File: src/rtl/fir_output_buffer.sv
// rtl/fir_output_buffer.sv - decimating output FIFO behind a fixed-latency FIR filter
module fir_output_buffer #(
    parameter int DATA_WIDTH = 16,
    parameter int LATENCY    = 8,
    parameter int DEPTH      = 8
) (
    input  logic                     clk,
    input  logic                     rst_n,
    input  logic                     x_valid,
    input  logic [DATA_WIDTH-1:0]    y_in,
    input  logic [3:0]               decim,
    input  logic                     flush,
    output logic [DATA_WIDTH-1:0]    out_data,
    output logic                     out_valid,
    input  logic                     out_ready,
    output logic [$clog2(DEPTH):0]   level,
    output logic                     overflow
);

    localparam int AW = $clog2(DEPTH);
    localparam int PW = AW + 1;

    logic [LATENCY-1:0]    tag_q, tag_d;
    logic                  y_tag;
    logic [3:0]            phase_q, phase_d;
    logic [3:0]            period_q, period_d;
    logic                  keep;
    logic [PW-1:0]         wr_ptr_q, wr_ptr_d;
    logic [PW-1:0]         rd_ptr_q, rd_ptr_d;
    logic [PW-1:0]         level_w;
    logic                  full;
    logic                  do_pop;
    logic                  do_push;
    logic                  drop;
    logic                  overflow_q, overflow_d;
    logic [DATA_WIDTH-1:0] mem_q [DEPTH];

    // Delay line tracks which y_in cycles carry a real filter result; flush kills everything in flight
    generate
        if (LATENCY == 1) begin : g_tag1
            assign tag_d = flush ? '0 : x_valid;
        end else begin : g_tagn
            assign tag_d = flush ? '0 : {tag_q[LATENCY-2:0], x_valid};
        end
    endgenerate

    assign y_tag = tag_q[LATENCY-1];

    // Decimation phase: keep on phase 0, latch the period length there so mid-period decim edits wait
    always_comb begin
        phase_d  = phase_q;
        period_d = period_q;
        keep     = 1'b0;
        if (y_tag) begin
            if (phase_q == 4'd0) begin
                keep     = 1'b1;
                period_d = decim;
                phase_d  = (decim == 4'd0) ? 4'd0 : 4'd1;
            end else begin
                phase_d = (phase_q == period_q) ? 4'd0 : phase_q + 4'd1;
            end
        end
        if (flush) begin
            keep    = 1'b0;
            phase_d = 4'd0;
        end
    end

    assign level_w   = wr_ptr_q - rd_ptr_q;
    assign full      = (level_w == PW'(DEPTH));
    assign out_valid = (level_w != '0);
    assign do_pop    = out_valid && out_ready && !flush;
    assign do_push   = keep && (!full || do_pop);
    assign drop      = keep && full && !do_pop;

    // Pointer and sticky-overflow next state; flush empties the FIFO by snapping read onto write
    always_comb begin
        wr_ptr_d   = wr_ptr_q;
        rd_ptr_d   = rd_ptr_q;
        overflow_d = overflow_q | drop;
        if (flush) begin
            rd_ptr_d = wr_ptr_q;
        end else begin
            if (do_push) wr_ptr_d = wr_ptr_q + PW'(1);
            if (do_pop)  rd_ptr_d = rd_ptr_q + PW'(1);
        end
    end

    // Control state registers
    always_ff @(posedge clk or negedge rst_n) begin
        if (!rst_n) begin
            tag_q      <= '0;
            phase_q    <= 4'd0;
            period_q   <= 4'd0;
            wr_ptr_q   <= '0;
            rd_ptr_q   <= '0;
            overflow_q <= 1'b0;
        end else begin
            tag_q      <= tag_d;
            phase_q    <= phase_d;
            period_q   <= period_d;
            wr_ptr_q   <= wr_ptr_d;
            rd_ptr_q   <= rd_ptr_d;
            overflow_q <= overflow_d;
        end
    end

    // Sample storage; cleared on reset so out_data reads zero while held in reset
    always_ff @(posedge clk or negedge rst_n) begin
        if (!rst_n) begin
            for (int i = 0; i < DEPTH; i++) mem_q[i] <= '0;
        end else if (do_push) begin
            mem_q[wr_ptr_q[AW-1:0]] <= y_in;
        end
    end

    assign out_data = mem_q[rd_ptr_q[AW-1:0]];
    assign level    = level_w;
    assign overflow = overflow_q;

endmodule

File: config.mk
export PLATFORM = ihp-sg13g2
export DESIGN_NAME = fir_output_buffer
export DESIGN_NICKNAME = d
export VERILOG_FILES = /design/src/rtl/fir_output_buffer.sv
export SDC_FILE = /design/constraint.sdc
export NUM_CORES = 1
export LEC_CHECK = 0
export BUFFER_PORTS_ARGS = -buffer_cell sg13g2_buf_4
export CAP_MARGIN = 10
export CORE_MARGIN = 20
export CORE_UTILIZATION = 55
export DETAILED_ROUTE_END_ITERATION = 8
export PLACE_DENSITY = 0.76
export SKIP_LAST_GASP = 1
export SYNTH_ARGS = -nofsm -noshare
export SYNTH_HDL_FRONTEND = slang
export SYNTH_SLANG_ARGS = --single-unit
export TNS_END_PERCENT = 30
File: constraint.sdc
create_clock -name clk -period 3.6 [get_ports clk]
set_input_delay 0.36 -clock clk [delete_from_list [all_inputs] [get_ports clk]]
set_output_delay 0.36 -clock clk [all_outputs]
set_load 0.02 [all_outputs]
==> metrics.cfg, run 1 <==
[yosys]
ys.flop_type=dfrbpq_1
syn-mean-instance-area_sq_um=26.9
synth_area_sq_mm=0.0129
syn_inst=482
synth-seq-cells=153
yosysTopAreaCell=dfrbpq_1
yosysMostFrequentCell=dfrbpq_1
synth.top_cell.area_share=0.579
synth_area_leaders=dfrbpq_1, mux2_1, mux4_1
ys_seq_area_frac=0.579
synth_cell_types=29
syn_nets=507
ys_warn_count=1
netlist_top_cells_count=dfrbpq_1, mux2_1, mux4_1

[die]
core_sq_mm=0.0226
rows=39
ioPinCount=47
nWellTaps=0
die_w_microns=193
dieArea_sq_mm=0.0374
fp.dieH_microns=193
initial_core_util=0.574

[clocking]
cts_tree=built
cts_buffers=49
postCtsSetupBuffers=0
clockRootBuffer=buf_8
hold_buffers=0
insertion_delay_ns=0.37
clk_pin_slew_ns=0.03
cts_htree_levels=5
cts.sinks=153
ctsResizeCount=0
clockBufferDepth=3

[timing]
clock_skew_ns=0.00869
fin_crit_ns=2.55
final_hold_viol_count=0
finalSetupViolCount=0
tightest_slew_ns=0.964
final.period_utilization=0.707
holdWs_ns=0.145
slew_violations=0
fin_setup_tns_ns=0
max_freq_mhz=393
rsz0062_at_grt=no
fanout_violations=1
timing.final.ws_setup_ns=1.05
slew_headroom=0.616

[power]
ir_drop_v=0.00259
powerDensity_mw_per_mm2=298
leakage_uw=0.603

[global_route]
busiest_layer=Metal2
metal4_usage=0
metal2_usage=0.202
grt_pass1_wl_mm=33.4
grt_max_degree=17
track_usage=0.0797
grt_overflow=0
antenna_found_initial=0
grt_pass1_vias=4615
grt_util_metal3=0.125

[place]
globalplace.congestion=0.482
preCtsSetupSlack_ns=1.42
portBuffers=46
dp_hpwl_mm=14.6
postPlaceCellArea_sq_mm=0.0135

[final_layout]
regArea_sq_mm=0.00750
diodes=0
multi_input_area_sq_mm=0.00488
layout-drive-gt1-share=0.169
nets=613
finalInstanceArea_sq_mm=0.0151
n_fill_cell=917
syn_to_final_growth_pct=16.3

[worst_setup_path]
critPathKind=flip-flop to output port
start_kind=flip-flop
crit_path_end_kind=output port
reg2reg_slack_ns=1.45
worst_ep_arrival_time_ns=2.19
path_max_fanout=8
cp.required_ns=3.24

[route]
drt_iter0_drc=240
finalWirelength_mm=21.3
vias=4161
drcViolationCount=0
antenna_left=0
via_per_inst=7.02
routedWlPerCell_microns=35.9
drt_first_pass_iters=4

[outcome]
status=finished with violations
violations=fanout limit

[run]
max_cap_viol_count=0

[hold_path]
hold_class=primary input to flip-flop

[final timing paths]
check / start / endpoint / cells past startpoint
max: rd_ptr_q[0] / out_data[6] / 6
min: x_valid / tag_q[0] / 2
max reg2reg: rd_ptr_q[2] / mem_q[121] / 6
min reg2reg: tag_q[6] / tag_q[7] / 1
max in group asynchronous: rst_n / mem_q[64] / 6
min in group asynchronous: rst_n / mem_q[39] / 1
[per-stage QoR]
| stage | std cells | power (uW) | utilization |
|---|---|---|---|
| after floorplan | 482 | 2520 | - |
| after global placement | 537 | 2600 | 0.598 |
| after detailed placement | 537 | 2600 | 0.598 |
| after CTS | 593 | 4500 | 0.667 |
| after global routing | 593 | 4590 | 0.667 |
| final | 593 | 4480 | 0.667 |
[sequential cells by signal, summed over array words and instances, names as in the netlist]
signal and flops:
phase_q 4, mem_q 128, overflow 1, rd_ptr_q 4, wr_ptr_q 4, tag_q 8, period_q 4
[cell usage in the layout, fill, tap and decap left out]
master / netlist / final
nand2_2: 1 / 1
buf_8: 5 / 33
a21o_1: 1 / 1
and4_1: 1 / 1
a21oi_2: 1 / 1
a21oi_1: 5 / 5
buf_1: 27 / 57
nor3_1: 4 / 4
nand3_1: 6 / 6
nor4_1: 4 / 4
inv_1: 6 / 13
a22oi_1: 1 / 1
or4_1: 1 / 1
nor2b_1: 10 / 10
buf_4: 11 / 46
mux2_1: 148 / 148
nor2_1: 2 / 2
or2_1: 1 / 1
and3_1: 1 / 1
xor2_1: 8 / 8
nand2_1: 12 / 12
nand4_1: 7 / 7
mux4_1: 32 / 32
dfrbpq_1: 153 / 153
nand2b_1: 5 / 5
nor4_2: 1 / 1
buf_2: 7 / 2
o21ai_1: 11 / 11
xnor2_1: 10 / 10
buf_16: 0 / 16
[worst max-delay path: stages, from the launching register on]
cell      delay [ns]
dfrbpq_1        0.22
buf_1           0.24
buf_1           0.38
buf_1           0.42
mux4_1          0.33
mux2_1          0.13
buf_4           0.09
[power by group]
group          internal (uW)  switching [uW]
Combinational            141             110
Clock                   1320             579
Sequential              2320            10.9
[layout make-up]
class | count | area share
multi-input combinational | 273 | 0.324
clock buffer | 49 | 0.0999
inverter | 6 | 0.00217
clock inverter | 7 | 0.00253
sequential | 153 | 0.498
timing repair buffer | 105 | 0.0731
[logic make-up (layout without fill, tap and decap cells)]
family,Yosys count,after routing,share of synthesized area
DFF,153,153,0.579
xor gates and xnor gates,18,18,0.0202
and+or+nand+nor,56,56,0.0411
AOI/OAI and AO/OA,19,19,0.0142
buffers and inverters,56,167,0.0440
muxes,180,180,0.302
[routing by layer]
metal   part of all wire  wire [microns]
Metal2              0.54           11500
Metal3              0.44            9470
Metal4             0.017             366
Metal5                 0               0
(Power assumes the default switching activity.)
==> run 2: changes to the inputs <==
Settings changed: CORE_UTILIZATION 55 to 54, PLACE_DENSITY 0.76 to 0.78.
Clock period 3.6 ns to 2.3 ns, I/O delays scaled along.
==> run 2 against run 1 <==
The flow still finishes with violations (fanout limit). Flip-flop and latch count is the same. Clock power up 57%. Largest power group unchanged. Power grew 57%. Design area rose by 0.43%. Setup slack got worse by 0.88 ns. Via count grew 3.2%. Count of clock-buffer cells in the layout stayed put.
==> metrics.cfg, run 2 (synthesis gave the netlist of run 1 again) <==
[outcome]
status=finished with violations
violations=fanout limit

[final_layout]
reg_top3=mem_q: 128 flops, tag_q: 8 flops
n_fill_cell=999  ; +8.9%
layout_common_cells=dfrbpq_1, mux2_1, buf_1, buf_4, buf_8
utilization=0.647  ; -0.0199
regMostFlops=mem_q
diodes=0  ; unchanged
syn_to_final_growth_pct=16.8
largest_reg_flops=128  ; unchanged
nets=620  ; +1.1%
layout-drive-gt1-share=0.172  ; +0.00303
finalInstanceArea_sq_mm=0.0151  ; +0.43%
final_common_cell=dfrbpq_1

[timing]
fin_crit_ns=2.13
finalSetupViolCount=0  ; unchanged
clock_skew_ns=0.0145  ; +0.00583 ns
final.period_utilization=0.924
max_freq_mhz=470
fanout_violations=1  ; unchanged
final_hold_viol_count=0  ; unchanged
slew_headroom=0.824  ; +0.209
slew_violations=0  ; unchanged
tightest_slew_ns=0.440  ; -0.523 ns
rsz0062_at_grt=no
fin_setup_tns_ns=0  ; unchanged

[worst_setup_path]
critPathKind=flip-flop to output port
crit_path_end_kind=output port
path_max_fanout=8  ; unchanged
cp.required_ns=2.07  ; -1.17 ns
start_kind=flip-flop
r2r_cells=7  ; +1
reg2reg_slack_ns=0.42  ; -1.03 ns
worst_ep_arrival_time_ns=1.90  ; -0.29 ns
reg2reg_from=rd_ptr_q[2]
worst_r2r_endpoint=mem_q[27]

[die]
ioPinCount=47  ; unchanged
fp.dieH_microns=195  ; +0.73%
dieArea_sq_mm=0.0380  ; +1.5%
nWellTaps=0  ; unchanged
initial_core_util=0.554  ; -0.0195
die_w_microns=195  ; +0.73%
rows=40  ; +2.6%
core_sq_mm=0.0234  ; +3.5%

[clocking]
insertion_delay_ns=0.38  ; about the same
clk_pin_slew_ns=0.02  ; about the same
cts_buffers=49  ; unchanged
ctsResizeCount=0  ; unchanged
postCtsSetupBuffers=0  ; unchanged
clockRootBuffer=buf_8
cts_tree=built
cts_htree_levels=5  ; unchanged
cts.sinks=153  ; unchanged
clockBufferDepth=3  ; unchanged

[power]
ir_drop_v=0.00362  ; +40%
powerDensity_mw_per_mm2=466  ; +56%
leakage_uw=0.645  ; +6.9%
power_uw=7040  ; +57%

[global_route]
grt_max_degree=17  ; unchanged
grt_pass1_wl_mm=34.8  ; +4.2%
grt_overflow=0  ; unchanged
antenna_found_initial=0  ; unchanged
track_usage=0.0798  ; +0.000157
grt_pass1_vias=4762  ; +3.2%

[route]
wl_metal2_mm=11.8  ; +3.2%
routedWlPerCell_microns=36.8  ; +2.4%
vias=4295  ; +3.2%
route.metal3.wl_mm=9.80  ; +3.5%
drcViolationCount=0  ; unchanged
drt_iter0_drc=246  ; +2.5%
drt_first_pass_iters=4  ; unchanged
wl_metal4_microns=426  ; +16%
finalWirelength_mm=22.1  ; +3.6%
antenna_left=0  ; unchanged
via_per_inst=7.16  ; +2.0%

[place]
portBuffers=46  ; unchanged
dp_hpwl_mm=15.4  ; +5.3%
globalplace.congestion=0.516  ; +7.1%
postPlaceCellArea_sq_mm=0.0136  ; +0.36%

[hold_path]
hold_end=period_q[3]
hold_start=decim[3]
hold_depth=2  ; unchanged
hold_class=primary input to flip-flop

[run]
max_cap_viol_count=0  ; unchanged

==> run 2: worst max path at each step <==
stage,from,end,slack (ns),cells past startpoint
2_1_floorplan,rd_ptr_q[0],out_data[0],0.88,4
3_5_place_dp,flush,mem_q[27],0.43,9
6_report,rd_ptr_q[0],out_data[6],0.17,5
4_1_cts,rd_ptr_q[0],out_data[11],0.14,5
3_3_place_gp,flush,mem_q[27],0.48,9
5_1_grt,rd_ptr_q[0],out_data[6],0.08,5
==> run 2: layout make-up <==
| type | instances | area (sq um) | area share |
|---|---|---|---|
| flip-flops and latches | 153 | 7500 | 0.496 |
| multi-input cells | 273 | 4880 | 0.323 |
| clock buffers | 49 | 1500 | 0.0995 |
| repair buffers | 112 | 1160 | 0.0771 |
| clock inverters | 7 | 38.1 | 0.00252 |
| inverters | 6 | 32.7 | 0.00216 |
==> run 2: repair_timing <==
action,in CTS,in global routing
setup endpoints to repair,0,0
hold buffers,1,0
hold endpoints to repair,1,0
==> run 2: power by group <==
| group | total [uW] | switching [uW] | internal, uW |
|---|---|---|---|
| registers | 3650 | 19.9 | 3630 |
| logic | 401 | 178 | 223 |
| clock network | 2980 | 915 | 2070 |
| total | 7040 | 1110 | 5920 |
==> run 2: routing by layer <==
layer	share of wire	track usage	up-vias
Metal1	-	-	2136
Metal2	0.54	0.200	2083
Metal3	0.44	0.126	76
Metal4	0.019	0.00140	0
Metal5	0	0	-
==> run 2: per-stage QoR <==
step | std cells | setup WS, ns | hold slack [ns]
finish | 600 | 0.174 | 0.0676
global route | 600 | 0.0801 | 0.0401
CTS | 600 | 0.142 | 0.0458
detailed placement | 543 | 0.428 | 0.252
global placement | 543 | 0.480 | 0.253
floorplan | 482 | 0.883 | 0.246
==> run 2: critical path, cell delays in order, from the launching register on <==
cell and delay [ns]:
dfrbpq_1 0.27, buf_1 0.28, buf_1 0.42, mux4_1 0.33
mux2_1 0.14, buf_4 0.09
==> run 3: changes to the inputs <==
Settings changed: GPL_TIMING_DRIVEN set to 0.
==> run 3 against run 2 <==
First-iteration DRC count fell by 26%. Largest power group unchanged. Die area did not move. The run still ends with fanout limit unresolved. Fmax fell by 2.0%. Clock power barely moved. Design area rose by 1.1%. Non-clock buffer count rose by 17.
==> metrics.cfg, run 3 (synthesis gave the netlist of run 1 again) <==
[final_layout]
final_common_cell=dfrbpq_1
reg_top3=mem_q: 128 flops, tag_q: 8 flops
diodes=0  ; unchanged
nets=637  ; +2.7%
largest_reg_flops=128  ; unchanged
layout_common_cells=dfrbpq_1, mux2_1, buf_1, buf_4, buf_8
layout-drive-gt1-share=0.173  ; +0.00175
utilization=0.654  ; +0.00730
final_cells=617  ; +2.8%
syn_to_final_growth_pct=18.1
regMostFlops=mem_q

[global_route]
track_usage=0.0802  ; +0.000406
antenna_found_initial=0  ; unchanged
grt_pass1_vias=4802  ; +0.84%
grt_overflow=0  ; unchanged
grt_max_degree=17  ; unchanged
grt_pass1_wl_mm=34.8  ; about the same

[power]
power_frac_seq=0.519  ; about the same
powerDensity_mw_per_mm2=459  ; -1.4%
p_int_uw=5920  ; about the same
p_sw_frac=0.156  ; -0.00167
power_frac_comb=0.059  ; +0.002
switchingPower_uw=1100  ; -1.3%
leakage_uw=0.640  ; -0.73%
ir_drop_v=0.00365  ; +0.93%
clkPwrFrac=0.422  ; -0.002

[place]
portBuffers=29  ; -37%
place_inst=560  ; +3.1%
dp_hpwl_mm=16.1  ; +4.7%
globalplace.congestion=0.517  ; about the same

[timing]
final_hold_viol_count=0  ; unchanged
slew_headroom=0.833  ; +0.00897
slew_violations=0  ; unchanged
tightest_slew_ns=0.418  ; -0.0225 ns
final.period_utilization=0.943  ; +0.0186
finalSetupViolCount=0  ; unchanged
clock_skew_ns=0.00540  ; -0.00912 ns
fin_crit_ns=2.17  ; +0.0427 ns
rsz0062_at_grt=no
holdWs_ns=0.0606  ; -0.00703 ns
fin_setup_tns_ns=0  ; unchanged
max_freq_mhz=461  ; -2.0%
fanout_violations=1  ; unchanged

[worst_setup_path]
critPathKind=flip-flop to output port
reg2reg_slack_ns=0.40  ; -0.02 ns
worst_ep_arrival_time_ns=1.94  ; +0.04 ns
worst_r2r_endpoint=mem_q[123]
crit_path_end_kind=output port
path_max_fanout=8  ; unchanged
reg2reg_from=phase_q[0]
start_kind=flip-flop
cp.required_ns=2.07  ; about the same
r2r_cells=9  ; +2

[hold_path]
hold_class=primary input to flip-flop
hold_depth=2  ; unchanged
hold_end=period_q[0]
hold_start=decim[0]

[clocking]
clockBufferDepth=3  ; unchanged
cts_buffers=49  ; unchanged
cts_htree_levels=5  ; unchanged
clk_pin_slew_ns=0.03  ; about the same
cts_tree=built
insertion_delay_ns=0.37  ; about the same
clockRootBuffer=buf_8
cts.sinks=153  ; unchanged
postCtsSetupBuffers=0  ; unchanged

[die]
rows=40  ; unchanged
die_w_microns=195  ; unchanged
dieArea_sq_mm=0.0380  ; unchanged
fp.dieH_microns=195  ; unchanged
ioPinCount=47  ; unchanged
initial_core_util=0.554  ; unchanged
core_sq_mm=0.0234  ; unchanged
nWellTaps=0  ; unchanged

[outcome]
status=finished with violations
violations=fanout limit

[route]
finalWirelength_mm=22.3  ; +1.1%
antenna_left=0  ; unchanged
drt_first_pass_iters=4  ; unchanged
via_per_inst=6.90  ; -3.5%
routedWlPerCell_microns=36.1  ; -1.7%
vias=4260  ; -0.81%
drt_iter0_drc=182  ; -26%
drcViolationCount=0  ; unchanged

[run]
max_cap_viol_count=0  ; unchanged

==> run 3: worst max-delay path by stage <==
stage	startpoint	slack, ns	end
2_1_floorplan	rd_ptr_q[0]	0.88	out_data[0]
3_3_place_gp	rd_ptr_q[0]	0.56	out_data[5]
3_5_place_dp	rd_ptr_q[0]	0.21	out_data[8]
4_1_cts	rd_ptr_q[0]	0.10	out_data[9]
5_1_grt	rd_ptr_q[0]	0.02	out_data[9]
6_report	rd_ptr_q[0]	0.13	out_data[9]
==> run 3: area by class of cell <==
type,instances,area (sq um)
sequential,153,7500
clock buffer,49,1500
buffer,50,537
clock inverter,7,38.1
inverter,6,32.7
multi-input combinational,273,4880
timing repair buffer,79,798
fill,983,8080
==> run 3: power groups by stage <==
stage,clock network (uW),logic (uW),registers [uW]
6_report,2960,412,3640
5_1_grt,3100,440,3640
4_1_cts,2980,414,3640
3_5_place_dp,0,412,3670
3_3_place_gp,0,382,3670
2_1_floorplan,0,276,3670
==> run 3: critical path, stage by stage (launching register included) <==
cell and delay [ns]:
dfrbpq_1 0.19, buf_2 0.11, buf_2 0.19, buf_1 0.25
buf_2 0.30, mux4_1 0.30, mux2_1 0.14, buf_4 0.09
==> run 3: metal layers <==
metal / track usage / wire length [microns]
Metal2: 0.203 / 12100
Metal3: 0.126 / 9820
Metal4: 0.000582 / 391
Metal5: 0 / 0
==> run 3: repair_timing <==
item                       CTS  global route
hold buffers                 1             0
hold endpoints to repair     1             0
setup endpoints to repair   14             0
resized for setup            3             0
==> run 3: through the flow <==
stage | setup slack, ns | power, uW | cell area (sq um)
floorplan | 0.883 | 3950 | 12900
global placement | 0.559 | 4060 | 13400
detailed placement | 0.211 | 4080 | 13700
CTS | 0.101 | 7040 | 15300
global route | 0.0199 | 7180 | 15300
finish | 0.132 | 7020 | 15300
